## config.mk

```make
export PLATFORM = ihp-sg13g2
export DESIGN_NAME = square_wave_meter
export DESIGN_NICKNAME = d
export VERILOG_FILES = /design/src/rtl/meter_pkg.sv /design/src/rtl/sync_edge_detect.sv /design/src/rtl/square_wave_meter.sv
export SDC_FILE = /design/constraint.sdc
export NUM_CORES = 1
export LEC_CHECK = 0
export ABC_AREA = 1
export BUFFER_PORTS_ARGS = -buffer_cell sg13g2_buf_2
export CORE_MARGIN = 20
export CORE_UTILIZATION = 59
export DETAILED_ROUTE_END_ITERATION = 8
export PLACE_DENSITY = 0.83
export SLEW_MARGIN = 20
export SYNTH_ARGS = -nofsm -noshare
export SYNTH_HDL_FRONTEND = slang
export SYNTH_HIERARCHICAL = 1
export SYNTH_SLANG_ARGS = --single-unit
```

## constraint.sdc

```tcl
create_clock -name clock -period 3.7 [get_ports clock]
set_clock_uncertainty 0.2 [all_clocks]
set_input_delay 0.37 -clock clock [delete_from_list [all_inputs] [get_ports clock]]
set_output_delay 0.37 -clock clock [all_outputs]
set_load 0.01 [all_outputs]
```

## src/rtl/meter_pkg.sv

```systemverilog
// Shared types and defaults for the square-wave period/high-time meter.
package meter_pkg;

  localparam int DEF_CNT_W = 16;

  typedef enum logic [1:0] {
    IDLE = 2'd0,
    HIGH = 2'd1,
    LOW  = 2'd2
  } meter_state_e;

endpackage

```

## src/rtl/sync_edge_detect.sv

```systemverilog
// Optional input synchroniser followed by an edge register; emits one-cycle rise/fall pulses.
module sync_edge_detect #(
  parameter int SYNC_STAGES = 0
) (
  input  logic clock,
  input  logic reset_n,
  input  logic sig_in,
  output logic rise,
  output logic fall
);

  logic s;
  logic s_ok;
  logic prev_q, prev_d;
  logic arm_q, arm_d;

  if (SYNC_STAGES == 0) begin : g_direct
    assign s    = sig_in;
    assign s_ok = 1'b1;
  end else begin : g_sync
    logic [SYNC_STAGES-1:0] sync_q, sync_d;
    logic [SYNC_STAGES-1:0] vld_q, vld_d;

    always_comb begin
      sync_d    = sync_q;
      vld_d     = vld_q;
      sync_d[0] = sig_in;
      vld_d[0]  = 1'b1;
      for (int k = 1; k < SYNC_STAGES; k++) begin
        sync_d[k] = sync_q[k-1];
        vld_d[k]  = vld_q[k-1];
      end
    end

    always_ff @(posedge clock) begin
      if (!reset_n) begin
        sync_q <= '0;
        vld_q  <= '0;
      end else begin
        sync_q <= sync_d;
        vld_q  <= vld_d;
      end
    end

    assign s    = sync_q[SYNC_STAGES-1];
    assign s_ok = vld_q[SYNC_STAGES-1];
  end

  // Edges are armed only after a genuine low has been seen, so a level that is
  // already high when reset releases never counts as a rise.
  always_comb begin
    prev_d = s;
    arm_d  = arm_q | (s_ok & ~s);
  end

  always_ff @(posedge clock) begin
    if (!reset_n) begin
      prev_q <= 1'b0;
      arm_q  <= 1'b0;
    end else begin
      prev_q <= prev_d;
      arm_q  <= arm_d;
    end
  end

  assign rise = arm_q & s & ~prev_q;
  assign fall = arm_q & ~s & prev_q;

endmodule

```

## src/rtl/square_wave_meter.sv

```systemverilog
// Measures period and high time of a square wave in clock cycles, with a
// one-cycle meas_valid strobe per period and a timeout on loss of activity.
module square_wave_meter
  import meter_pkg::*;
#(
  parameter int CNT_W       = DEF_CNT_W,
  parameter int SYNC_STAGES = 0
) (
  input  logic             clock,
  input  logic             reset_n,
  input  logic             sig_in,
  output logic [CNT_W-1:0] period,
  output logic [CNT_W-1:0] high_time,
  output logic             meas_valid,
  output logic             timeout,
  output logic             locked,
  output logic [1:0]       dbg_state
);

  localparam logic [CNT_W-1:0] CNT_MAX = '1;
  localparam logic [CNT_W-1:0] CNT_ONE = CNT_W'(1);

  logic rise, fall;

  meter_state_e     state_q, state_d;
  logic [CNT_W-1:0] cnt_q, cnt_d;
  logic [CNT_W-1:0] hcnt_q, hcnt_d;
  logic [CNT_W-1:0] period_q, period_d;
  logic [CNT_W-1:0] high_q, high_d;
  logic             mv_q, mv_d;
  logic             to_q, to_d;
  logic             locked_q, locked_d;
  logic             sat;
  logic             expire;

  sync_edge_detect #(
    .SYNC_STAGES(SYNC_STAGES)
  ) u_edge (
    .clock  (clock),
    .reset_n(reset_n),
    .sig_in (sig_in),
    .rise   (rise),
    .fall   (fall)
  );

  assign sat = (cnt_q == CNT_MAX);

  always_comb begin
    state_d  = state_q;
    cnt_d    = cnt_q;
    hcnt_d   = hcnt_q;
    period_d = period_q;
    high_d   = high_q;
    mv_d     = 1'b0;
    to_d     = 1'b0;
    locked_d = locked_q;
    expire   = 1'b0;

    case (state_q)
      IDLE: begin
        cnt_d = '0;
        if (rise) begin
          cnt_d   = CNT_ONE;
          state_d = HIGH;
        end
      end
      HIGH: begin
        if (sat) begin
          expire = 1'b1;
        end else begin
          cnt_d = cnt_q + CNT_ONE;
          if (fall) begin
            hcnt_d  = cnt_q;
            state_d = LOW;
          end
        end
      end
      LOW: begin
        // A rise on the saturating cycle still completes a valid period.
        if (rise) begin
          period_d = cnt_q;
          high_d   = hcnt_q;
          mv_d     = 1'b1;
          locked_d = 1'b1;
          cnt_d    = CNT_ONE;
          state_d  = HIGH;
        end else if (sat) begin
          expire = 1'b1;
        end else begin
          cnt_d = cnt_q + CNT_ONE;
        end
      end
      default: begin
        state_d = IDLE;
        cnt_d   = '0;
      end
    endcase

    if (expire) begin
      to_d     = 1'b1;
      locked_d = 1'b0;
      cnt_d    = '0;
      state_d  = IDLE;
    end
  end

  always_ff @(posedge clock) begin
    if (!reset_n) begin
      state_q  <= IDLE;
      cnt_q    <= '0;
      hcnt_q   <= '0;
      period_q <= '0;
      high_q   <= '0;
      mv_q     <= 1'b0;
      to_q     <= 1'b0;
      locked_q <= 1'b0;
    end else begin
      state_q  <= state_d;
      cnt_q    <= cnt_d;
      hcnt_q   <= hcnt_d;
      period_q <= period_d;
      high_q   <= high_d;
      mv_q     <= mv_d;
      to_q     <= to_d;
      locked_q <= locked_d;
    end
  end

  // meas_valid and timeout are single-cycle strobes; period/high_time are
  // stable except in a meas_valid cycle.
  assign period     = period_q;
  assign high_time  = high_q;
  assign meas_valid = mv_q;
  assign timeout    = to_q;
  assign locked     = locked_q;
  assign dbg_state  = state_q;

endmodule
```

== Word level (Yosys, flattened, before mapping) ==
Cells that the tools add are included.
Storage, ports and cells
  register bits: 71
  latch bits: 0
  RAM bits: 0
  memory bits (read-only): 0
  output and inout port bits: 37
  memories kept: 0
Operators by class
  add/sub/neg operators: 1
  multipliers: 0
  div/mod/pow operators: 0
  order comparisons: 0
  equality and inequality tests: 6
  shifts and indexed selects: 0
  mux-type cells: 13
  bitwise operators: 9
  reductions and logical operators: 7
Operator list (count)
  16-bit one-hot mux with 3 select lines: 1
  16-bit two-way mux: 2
  16-bit by 1-bit adder with 16-bit output (second input constant): 1
  16-bit == test (second input constant): 1
  2-bit two-way mux: 3
  3-bit AND reduction: 2
  1-bit two-way mux: 5
  1-bit bitwise AND: 4
  2-bit inequality test (second input constant): 2
  1-bit NOT: 4
  2-bit one-hot mux with 2 select lines: 1
  2-bit AND reduction: 2
  2-bit OR reduction: 2
  2-bit by 1-bit == test with 1-bit output (second input constant): 1
  2-bit == test (second input constant): 1
  2-bit zero test: 1
  2-bit by 1-bit inequality test with 1-bit output (second input constant): 1
  1-bit one-hot mux with 2 select lines: 1
  1-bit OR: 1

== Depth between registers and ports, before layout ==
Gate-level depths: netlist of run 1.
  depth after elaboration: 6
  gate-level depth with buffers: 13
  depth with buffers taken out: 11

== Hierarchy ==
Netlist of run 1, hierarchy kept.
Modules (own cells, without submodules)
  square_wave_meter: times used 1, cells an instance 344, area each 5711.7 um2, sequential area each 3380.2 um2
  sync_edge_detect: times used 1, cells an instance 12, area each 186.9 um2, sequential area each 98.0 um2

== Least setup slack after synthesis of run 1 ==
No wires, ideal clock.
  kind: register to register
  from: reg cnt_q[0]
  to: reg hcnt_q[0]
  setup time: 117 ps
  arrival time: 1545 ps
  slack: 1837 ps
  stages on the path, launching flop included: 14
  path through: dfrbpq_1 nand2_2 nor3_2 nand4_1 nor3_2 nand4_1 nor3_2 nand3_1 buf_4 nand3_1 buf_8 buf_16 nand2_2 nor2b_1
Between the ends
  longest elaborated chain between the ends: 3
RTL lines
  from (decl): RTL line square_wave_meter.sv:26  | logic [CNT_W-1:0] cnt_q, cnt_d;
  from (signal assigned): RTL line square_wave_meter.sv:119  | cnt_q <= cnt_d;
  16-bit == test: RTL line square_wave_meter.sv:46  | assign sat = (cnt_q == CNT_MAX);
  1-bit NOT (no source line)
  3-bit AND reduction (no source line)
  to (signal assigned): RTL line square_wave_meter.sv:120  | hcnt_q <= hcnt_d;
  to (decl): RTL line square_wave_meter.sv:27  | logic [CNT_W-1:0] hcnt_q, hcnt_d;
Several ways; a longest one is shown, not always the timed one.
A chain may end at the register's enable or synchronous reset.

== Final worst setup path of run 1 ==
  from: reg cnt_q[0]
  to: reg hcnt_q[2]
Between the ends
  longest elaborated chain between the ends: 3
RTL lines (RTL line)
  16-bit == test: square_wave_meter.sv:46
  1-bit NOT (no source line)
  3-bit AND reduction (no source line)
Every way passes these cells.

==> results_dict.tcl, run 1 <==
set metrics [dict create \
    cp-end-kind "flip-flop" \
    pre_cts_slack_ps 1130 \
    post-cts-setup-buffers 0 \
    cellLeakagePower_nw 179 \
    maxCapViolations 0 \
    nNetsFinal 496 \
    rsz0062_at_grt "false" \
    die_height_um 140 \
    via_count 2604 \
    dr.pass1.iters 4 \
    clock_sinks 71 \
    yosysTopAreaCellShare 0.590 \
    vias_per_cell 5.21 \
    die_area_mm2 0.0196 \
    slew_viol_final 0 \
    antenna_found_initial 0 \
    worst_path_max_delay_cell "nand3_1" \
    nWellTaps 0 \
    std_cell_rows 25 \
    clk_latency_ps 330 \
    cp-start-kind "flip-flop" \
    wl_metal4_um 237 \
    yosysMostFrequentCell "dfrbpq_1" \
    n_fill_cell 388 \
    multi_input_area_mm2 0.00192 \
    cts_htree_levels 4 \
    wl_per_cell_um 19.4 \
    metal3_length_um 4130 \
    postSynthCellCount 356 \
    power_mw 1.62 \
    drv_fanout 1 \
    cts_root_buf "buf_4" \
    die_width_um 140 \
    yosys.area.top_type "dfrbpq_1" \
    synthTopCellsByCount "dfrbpq_1 (71), inv_1 (50), a21oi_1 (39)" \
    yosysWarnings 4 \
    area_growth_pct 22.2 \
    fmax_mhz 388 \
    worst_path_largest_cell_delay_ps 260 \
    synth_flop_cell "dfrbpq_1" \
    path_clk_slew_ps 30 \
    synthTopCellsByArea "dfrbpq_1 (59%), a21oi_1 (6.0%), o21ai_1 (5.5%)" \
    ios 40 \
    crit_arrival_ps 2590 \
    fin_crit_sh 0.696 \
    place_congestion 0.502 \
    min_path_type "in2reg" \
    drt-metal2-wl_um 5340 \
    crit_buf_inv 2 \
    regArea_mm2 0.00348 \
    mappedNetlistArea_mm2 0.00590 \
    ys_ff_latch 71 \
    violations "max-fanout violations" \
    core_area_mm2 0.00939 \
    drc 0 \
    hold_buffers 0 \
    ir_worst_vdd_uv 3680 \
    n_antenna_cell 0 \
    grt_max_degree 17 \
    finalSetupTns_ps 0 \
    grt_first_pass_wirelength_um 15700 \
    worst_slack_ps 1120 \
    synth-compound-area-share 0.120 \
    overflow 0 \
    syn_area_per_cell_um2 16.6 \
    hpwl_um 7620 \
    synth_comb_area_leader "simple AND/OR/NAND/NOR gates" \
    cp_max_fo 8 \
    portBuffers 39 \
    grt_util_all_layers 0.0719 \
    synth_xor_xnor_area_share 0.00246 \
    utilization 0.768 \
    clock_path_buffers 2 \
    start_util 0.628 \
    yosysUniqueCellTypes 24 \
    cts-buffers-inserted 17 \
    layout-drive-gt1-share 0.154 \
    post_cts_resized 0 \
    critical-path-top-delay-family "simple AND/OR/NAND/NOR gates" \
    timing.slew.headroom 0.879 \
    critical_path_class "reg2reg" \
    synthSimpleGateAreaFrac 0.202 \
    synthMuxAreaShare 0 \
    finalHoldViolCount 0 \
    powerDensity_mw_per_mm2 224 \
    required_ps 3720 \
    worstPathCellList "nand2_2 -> nor3_2 -> nand4_1 -> nor3_2 -> nand4_1 -> nor3_2 -> nand3_1 -> nand3_1 -> buf_1 -> buf_1 -> nand2_1 -> nor2b_1" \
    maxUsedRoutingLayer "Metal4" \
    status "finished with violations" \
    whs_ps 61.6 \
    antenna_left 0 \
    layout_min_cycle_time_ps 2580 \
    worst_pin_slew_ps 304 \
    cts_tree "done" \
    grt_pass1_vias 2593 \
    setup_viol_count_final 0 \
    synth_seq_area_share 0.590 \
    crit_top_cell "nor3_2" \
    drtIter0Drc 132 \
    drt-total-wl_um 9710 \
]
sequential cells by signal, summed over array words and instances (netlist names), 2 cells and up:
register / cells
high_time: 16
dbg_state: 2
cnt_q: 16
hcnt_q: 16
period: 16
path summary, 6_finish.rpt:
path                                        startpoint                        end  cells after the start  slack, ps
worst max-delay path               cnt_q[0]$_SDFF_PP0_     hcnt_q[2]$_SDFFE_PN0P_                     12       1120
worst max register to register     cnt_q[0]$_SDFF_PP0_     hcnt_q[2]$_SDFFE_PN0P_                     12       1120
worst min register to register  hcnt_q[6]$_SDFFE_PN0P_  high_time[6]$_SDFFE_PN0P_                      2        100
worst min-delay path                           reset_n     period[1]$_SDFFE_PN0P_                      3         60
tightest hold or removal path, stage by stage:
cell and delay, ps:
buf_2 100, o21ai_1 50, a21oi_1 30
cell usage in the layout (no fill, tap or decap):
master and n:
xnor2_1 1, nor2_2 3, nand2_2 12, dfrbpq_1 71, buf_1 29, nor2b_1 24
dlygate4sd3_1 1, inv_2 1, a21oi_2 2, nor3_1 8, tiehi 71, buf_2 39
nand4_1 17, inv_1 59, buf_8 16, nand2b_1 1, o21ai_1 36, nor2_1 20
buf_4 1, nand2_1 37, a21oi_1 39, and2_1 2, nor3_2 3, nand3_1 7
layer usage:
| layer | up-vias | GRT usage |
|---|---|---|
| Metal1 | 1429 | - |
| Metal2 | 1129 | 0.185 |
| Metal3 | 46 | 0.111 |
| Metal4 | 0 | 0 |
| Metal5 | - | 0 |
power by group:
| part | switching, mW | internal (mW) |
|---|---|---|
| Clock | 0.203 | 0.332 |
| Combinational | 0.0281 | 0.00896 |
| Sequential | 0.00197 | 1.04 |
metrics by stage:
stage	cells	area (um^2)
after floorplan	425	6400
after global placement	473	6750
after detailed placement	473	6750
after CTS	499	7190
after global routing	500	7210
final	500	7210
cell type report:
type	instances	area share
Clock buffer	17	0.0544
Clock inverter	9	0.00679
Inverter	51	0.0388
Multi-Input combinational cell	212	0.266
Sequential cell	71	0.482
Tie cell	71	0.0715
Timing Repair Buffer	69	0.0805
cells by family (layout without fill, tap and decap cells):
family,count (synthesis),in the layout
AOI/OAI and AO/OA,77,77
xor gates and xnor gates,1,1
DFF,71,71
buffers and inverters,71,146
other,2,71
and+or+nand+nor,134,134
(Power assumes the default switching activity.)
==> run 2, diff against run 1 <==
- CORE_UTILIZATION: 59 -> 57
- PLACE_DENSITY: 0.83 -> 0.81
- clock period: 3.7 -> 2.7 ns (I/O delays scaled with it)
==> results_dict.tcl, run 2 (same netlist as run 1, synthesis figures left out) <==
set metrics [dict create \
    fmax_mhz 428 \
    cellLeakagePower_nw 209 \
    finalSetupTns_ps 0 \
    status "finished with violations" \
    multi_input_area_mm2 0.00192 \
    die_height_um 142 \
    std_cell_rows 26 \
    die_area_mm2 0.0201 \
    grt_pass1_vias 2541 \
    ios 40 \
    grt_util_all_layers 0.0678 \
    grt_max_degree 17 \
    drv_fanout 1 \
    regArea_mm2 0.00348 \
    violations "max-fanout violations" \
    timing.rr.end "hcnt_q[11]$_SDFFE_PN0P_" \
    antenna_left 0 \
    antenna_found_initial 0 \
    fin_crit_sh 0.865 \
    ir_worst_vdd_uv 2530 \
    portBuffers 39 \
    area_growth_pct 22.6 \
    required_ps 2720 \
    cp-start-kind "flip-flop" \
    nWellTaps 0 \
    post_cts_resized 0 \
    core_area_mm2 0.00995 \
    hpwl_um 7290 \
    cts_tree "done" \
    cp-startpoint "cnt_q[0]$_SDFF_PP0_" \
    cts_htree_levels 4 \
    layout-drive-gt1-share 0.153 \
    setup_viol_count_final 0 \
    maxCapViolations 0 \
    start_util 0.593 \
    cp_max_fo 6 \
    power_mw 2.22 \
    cp-end-kind "flip-flop" \
    clock_sinks 71 \
    layout_min_cycle_time_ps 2340 \
    vias_per_cell 5.08 \
    post-cts-setup-buffers 0 \
    timing.slew.headroom 0.850 \
    slew_viol_final 0 \
    mostFrequentLayoutCells "dfrbpq_1 (71), tiehi (71), inv_1 (59)" \
    r2r-start "cnt_q[0]$_SDFF_PP0_" \
    dr.pass1.iters 4 \
    endpoint "hcnt_q[11]$_SDFFE_PN0P_" \
    path_clk_slew_ps 30 \
    rrSetupSlack_ps 360 \
    drtIter0Drc 114 \
    drc 0 \
    cts-buffers-inserted 17 \
    crit_arrival_ps 2350 \
    clk_latency_ps 330 \
    die_width_um 142 \
    worst_pin_slew_ps 376 \
    place_congestion 0.469 \
    overflow 0 \
    r2r_cells 11 \
    critical_path_class "reg2reg" \
    nNetsFinal 498 \
    rsz0062_at_grt "false" \
    n_fill_cell 458 \
    n_antenna_cell 0 \
    via_count 2548 \
    drt-total-wl_um 9400 \
    powerDensity_mw_per_mm2 306 \
    clock_path_buffers 2 \
    cts_root_buf "buf_4" \
    wl_per_cell_um 18.7 \
    min_path_type "reg2reg" \
    grt_first_pass_wirelength_um 15000 \
    finalHoldViolCount 0 \
    placed_cells 474 \
    fin_cells 502 \
]
run 2: changes by cell type in the layout (fill, tap and decap cells not counted):
cell           previous run  this run
buf_1                    29        30
dlygate4sd3_1             1         2
run 2: per-layer routing:
metal | GRT usage | routed length (um) | up-vias
Metal4 | 0 | 218 | 3
Metal2 | 0.177 | 5230 | 1080
Metal5 | 0 | 16 | -
Metal3 | 0.103 | 3940 | 40
Metal1 | - | - | 1425
run 2: critical path: stages, from the launching register on:
cell and delay (ps):
dfrbpq_1 200, nand2_2 90, nor3_2 120, nand4_1 240
nor3_2 160, nand4_1 250, nor3_2 180, nand3_1 200
nand3_1 220, buf_1 210, nand2_2 60, nor2b_1 80
run 2: how the worst min path moves through the flow:
stage | from | to | slack (ps) | cells past startpoint
3_3_place_gp | locked$_SDFFE_PP0P_ | locked$_SDFFE_PP0P_ | 80 | 2
4_1_cts | hcnt_q[6]$_SDFFE_PN0P_ | high_time[6]$_SDFFE_PN0P_ | 90 | 2
6_report | hcnt_q[6]$_SDFFE_PN0P_ | high_time[6]$_SDFFE_PN0P_ | 90 | 2
5_1_grt | hcnt_q[6]$_SDFFE_PN0P_ | high_time[6]$_SDFFE_PN0P_ | 110 | 2
2_1_floorplan | hcnt_q[15]$_SDFFE_PN0P_ | high_time[15]$_SDFFE_PN0P_ | 70 | 2
3_5_place_dp | hcnt_q[6]$_SDFFE_PN0P_ | high_time[6]$_SDFFE_PN0P_ | 90 | 2
run 2: cell type report:
| type | instances | area share |
|---|---|---|
| Clock buffer | 17 | 0.0542 |
| Multi-Input combinational cell | 212 | 0.265 |
| Tie cell | 71 | 0.0712 |
| Inverter | 51 | 0.0386 |
| Sequential cell | 71 | 0.481 |
| Timing Repair Buffer | 71 | 0.0835 |
| Clock inverter | 9 | 0.00677 |
run 2: power by group:
group          internal [mW]  switching [mW]  total (mW)
clock                  0.456           0.277       0.733
sequential              1.43         0.00234        1.43
combinational         0.0131          0.0382      0.0513
run 2: timing repair:
| item | 4_1_cts | 5_1_grt |
|---|---|---|
| endpoints found under the hold margin | 6 | 0 |
| hold buffers | 2 | 0 |
| setup endpoints to repair | 0 | 0 |
run 2: through the flow:
| stage | utilization | area (um^2) | hold WS (ps) | worst slack [ps] |
|---|---|---|---|---|
| 6_report | 0.727 | 7230 | 89.6 | 365 |
| 5_1_grt | 0.727 | 7230 | 105 | 180 |
| 4_1_cts | 0.727 | 7230 | 93.4 | 406 |
| 3_5_place_dp | 0.679 | 6760 | 85.3 | 453 |
| 3_3_place_gp | 0.679 | 6760 | 84.9 | 550 |
| 2_1_floorplan | - | 6400 | 69.6 | 837 |
==> run 3, diff against run 2 <==
- BUFFER_PORTS_ARGS: -buffer_cell sg13g2_buf_2 -> -buffer_cell sg13g2_buf_4
==> results_dict.tcl, run 3 (same netlist as run 1, synthesis figures left out) <==
set metrics [dict create \
    status "finished with violations" \
    violations "max-fanout violations" \
    finalSetupTns_ps 0 \
    cp-start-kind "flip-flop" \
    utilization 0.748 \
    cts_htree_levels 4 \
    via_count 2618 \
    setup_viol_count_final 0 \
    cellLeakagePower_nw 204 \
    intPower_mw 1.90 \
    slew_viol_final 0 \
    hpwl_um 7810 \
    r2r_cells 11 \
    layout_min_cycle_time_ps 2440 \
    fmax_mhz 410 \
    core_area_mm2 0.00995 \
    die_height_um 142 \
    regArea_mm2 0.00348 \
    drtIter0Drc 158 \
    min_path_type "reg2reg" \
    switchingPower_uw 321 \
    hp-start "hcnt_q[4]$_SDFFE_PN0P_" \
    path_clk_slew_ps 30 \
    fin_area_mm2 0.00745 \
    mostFrequentLayoutCells "dfrbpq_1 (71), tiehi (71), inv_1 (59)" \
    drc 0 \
    antenna_found_initial 0 \
    nNetsFinal 498 \
    rsz0062_at_grt "false" \
    cts-buffers-inserted 17 \
    p_sw_frac 0.144 \
    ir_worst_vdd_uv 3430 \
    dr.pass1.iters 4 \
    clock_sinks 71 \
    start_util 0.593 \
    layout-drive-gt1-share 0.153 \
    powerDensity_mw_per_mm2 298 \
    combPwrFrac 0.024 \
    worstHoldPathCells 2 \
    rrSetupSlack_ps 260 \
    post_cts_resized 0 \
    timing.slew.headroom 0.891 \
    cts_root_buf "buf_4" \
    critical_path_class "reg2reg" \
    area_growth_pct 26.2 \
    clkPwrFrac 0.331 \
    multi_input_area_mm2 0.00192 \
    die_width_um 142 \
    overflow 0 \
    drt-total-wl_um 10100 \
    grt_pass1_vias 2657 \
    vias_per_cell 5.22 \
    grt_max_degree 17 \
    clock_path_buffers 2 \
    wl_per_cell_um 20.1 \
    cts_tree "done" \
    postPlaceCellArea_mm2 0.00697 \
    maxCapViolations 0 \
    finalHoldViolCount 0 \
    fin_crit_sh 0.904 \
    required_ps 2720 \
    crit_arrival_ps 2460 \
    hold_path_end "high_time[4]$_SDFFE_PN0P_" \
    pwr-share-seq 0.645 \
    die_area_mm2 0.0201 \
    std_cell_rows 26 \
    worst_pin_slew_ps 274 \
    portBuffers 39 \
    cp-end-kind "flip-flop" \
    drv_fanout 1 \
    grt_first_pass_wirelength_um 16200 \
    antenna_left 0 \
    n_antenna_cell 0 \
    nWellTaps 0 \
    cp_max_fo 8 \
    r2r-start "cnt_q[0]$_SDFF_PP0_" \
    timing.rr.end "hcnt_q[13]$_SDFFE_PN0P_" \
    clk_latency_ps 330 \
    grt_util_all_layers 0.0739 \
    n_fill_cell 431 \
    ios 40 \
    place_congestion 0.468 \
]
==> run 3: changes by cell type in the layout (fill, tap and decap cells not counted) <==
cell	previous run	this run
buf_2	39	0
buf_4	1	40
==> run 3: per-layer routing <==
layer,share of wire,routed length (um),global-route usage
Metal2,0.56,5640,0.206
Metal3,0.40,4060,0.103
Metal4,0.038,382,0
Metal5,0,0,0
==> run 3: cell type report <==
| cell class | instances | area share |
|---|---|---|
| Multi-Input combinational cell | 212 | 0.257 |
| Tie cell | 71 | 0.0692 |
| Timing Repair Buffer | 71 | 0.110 |
| Sequential cell | 71 | 0.467 |
| Clock inverter | 9 | 0.00658 |
| Clock buffer | 17 | 0.0526 |
| Inverter | 51 | 0.0375 |
==> run 3: timing repair <==
action,in CTS,in global routing
hold buffers,2,0
hold endpoints to repair,4,0
setup buffers,0,0
==> run 3: worst max-delay path by stage <==
stage | slack (ps) | cells after the start | start | to
CTS | 290 | 11 | cnt_q[0]$_SDFF_PP0_ | hcnt_q[13]$_SDFFE_PN0P_
detailed placement | 370 | 11 | cnt_q[0]$_SDFF_PP0_ | hcnt_q[13]$_SDFFE_PN0P_
finish | 260 | 11 | cnt_q[0]$_SDFF_PP0_ | hcnt_q[13]$_SDFFE_PN0P_
global route | 100 | 11 | cnt_q[0]$_SDFF_PP0_ | hcnt_q[10]$_SDFFE_PN0P_
floorplan | 840 | 13 | cnt_q[0]$_SDFF_PP0_ | hcnt_q[0]$_SDFFE_PN0P_
global placement | 510 | 11 | cnt_q[0]$_SDFF_PP0_ | hcnt_q[11]$_SDFFE_PN0P_
==> run 3: critical path, cell delays in order, from the launching register on <==
cell	delay, ps
dfrbpq_1	200
nand2_2	100
nor3_2	130
nand4_1	260
nor3_2	180
nand4_1	280
nor3_2	200
nand3_1	220
nand3_1	160
buf_1	240
nand2_2	80
nor2b_1	80
==> run 3: power groups by stage <==
stage | Sequential (mW) | Combinational (mW) | Clock [mW]
4_1_cts | 1.43 | 0.0511 | 0.752
2_1_floorplan | 1.45 | 0.0349 | 0
3_5_place_dp | 1.45 | 0.0487 | 0
6_report | 1.43 | 0.0532 | 0.735
5_1_grt | 1.43 | 0.0608 | 0.798
3_3_place_gp | 1.45 | 0.0482 | 0
==> run 3: through the flow <==
stage / instances / worst slack [ps] / hold WS [ps] / total power, mW
after floorplan: 425 / 837 / 69.6 / 1.48
after global placement: 474 / 506 / 84.8 / 1.49
final: 502 / 260 / 95.6 / 2.22
after global routing: 502 / 97.9 / 118 / 2.29
after CTS: 502 / 295 / 99.6 / 2.23
after detailed placement: 474 / 368 / 89.5 / 1.49
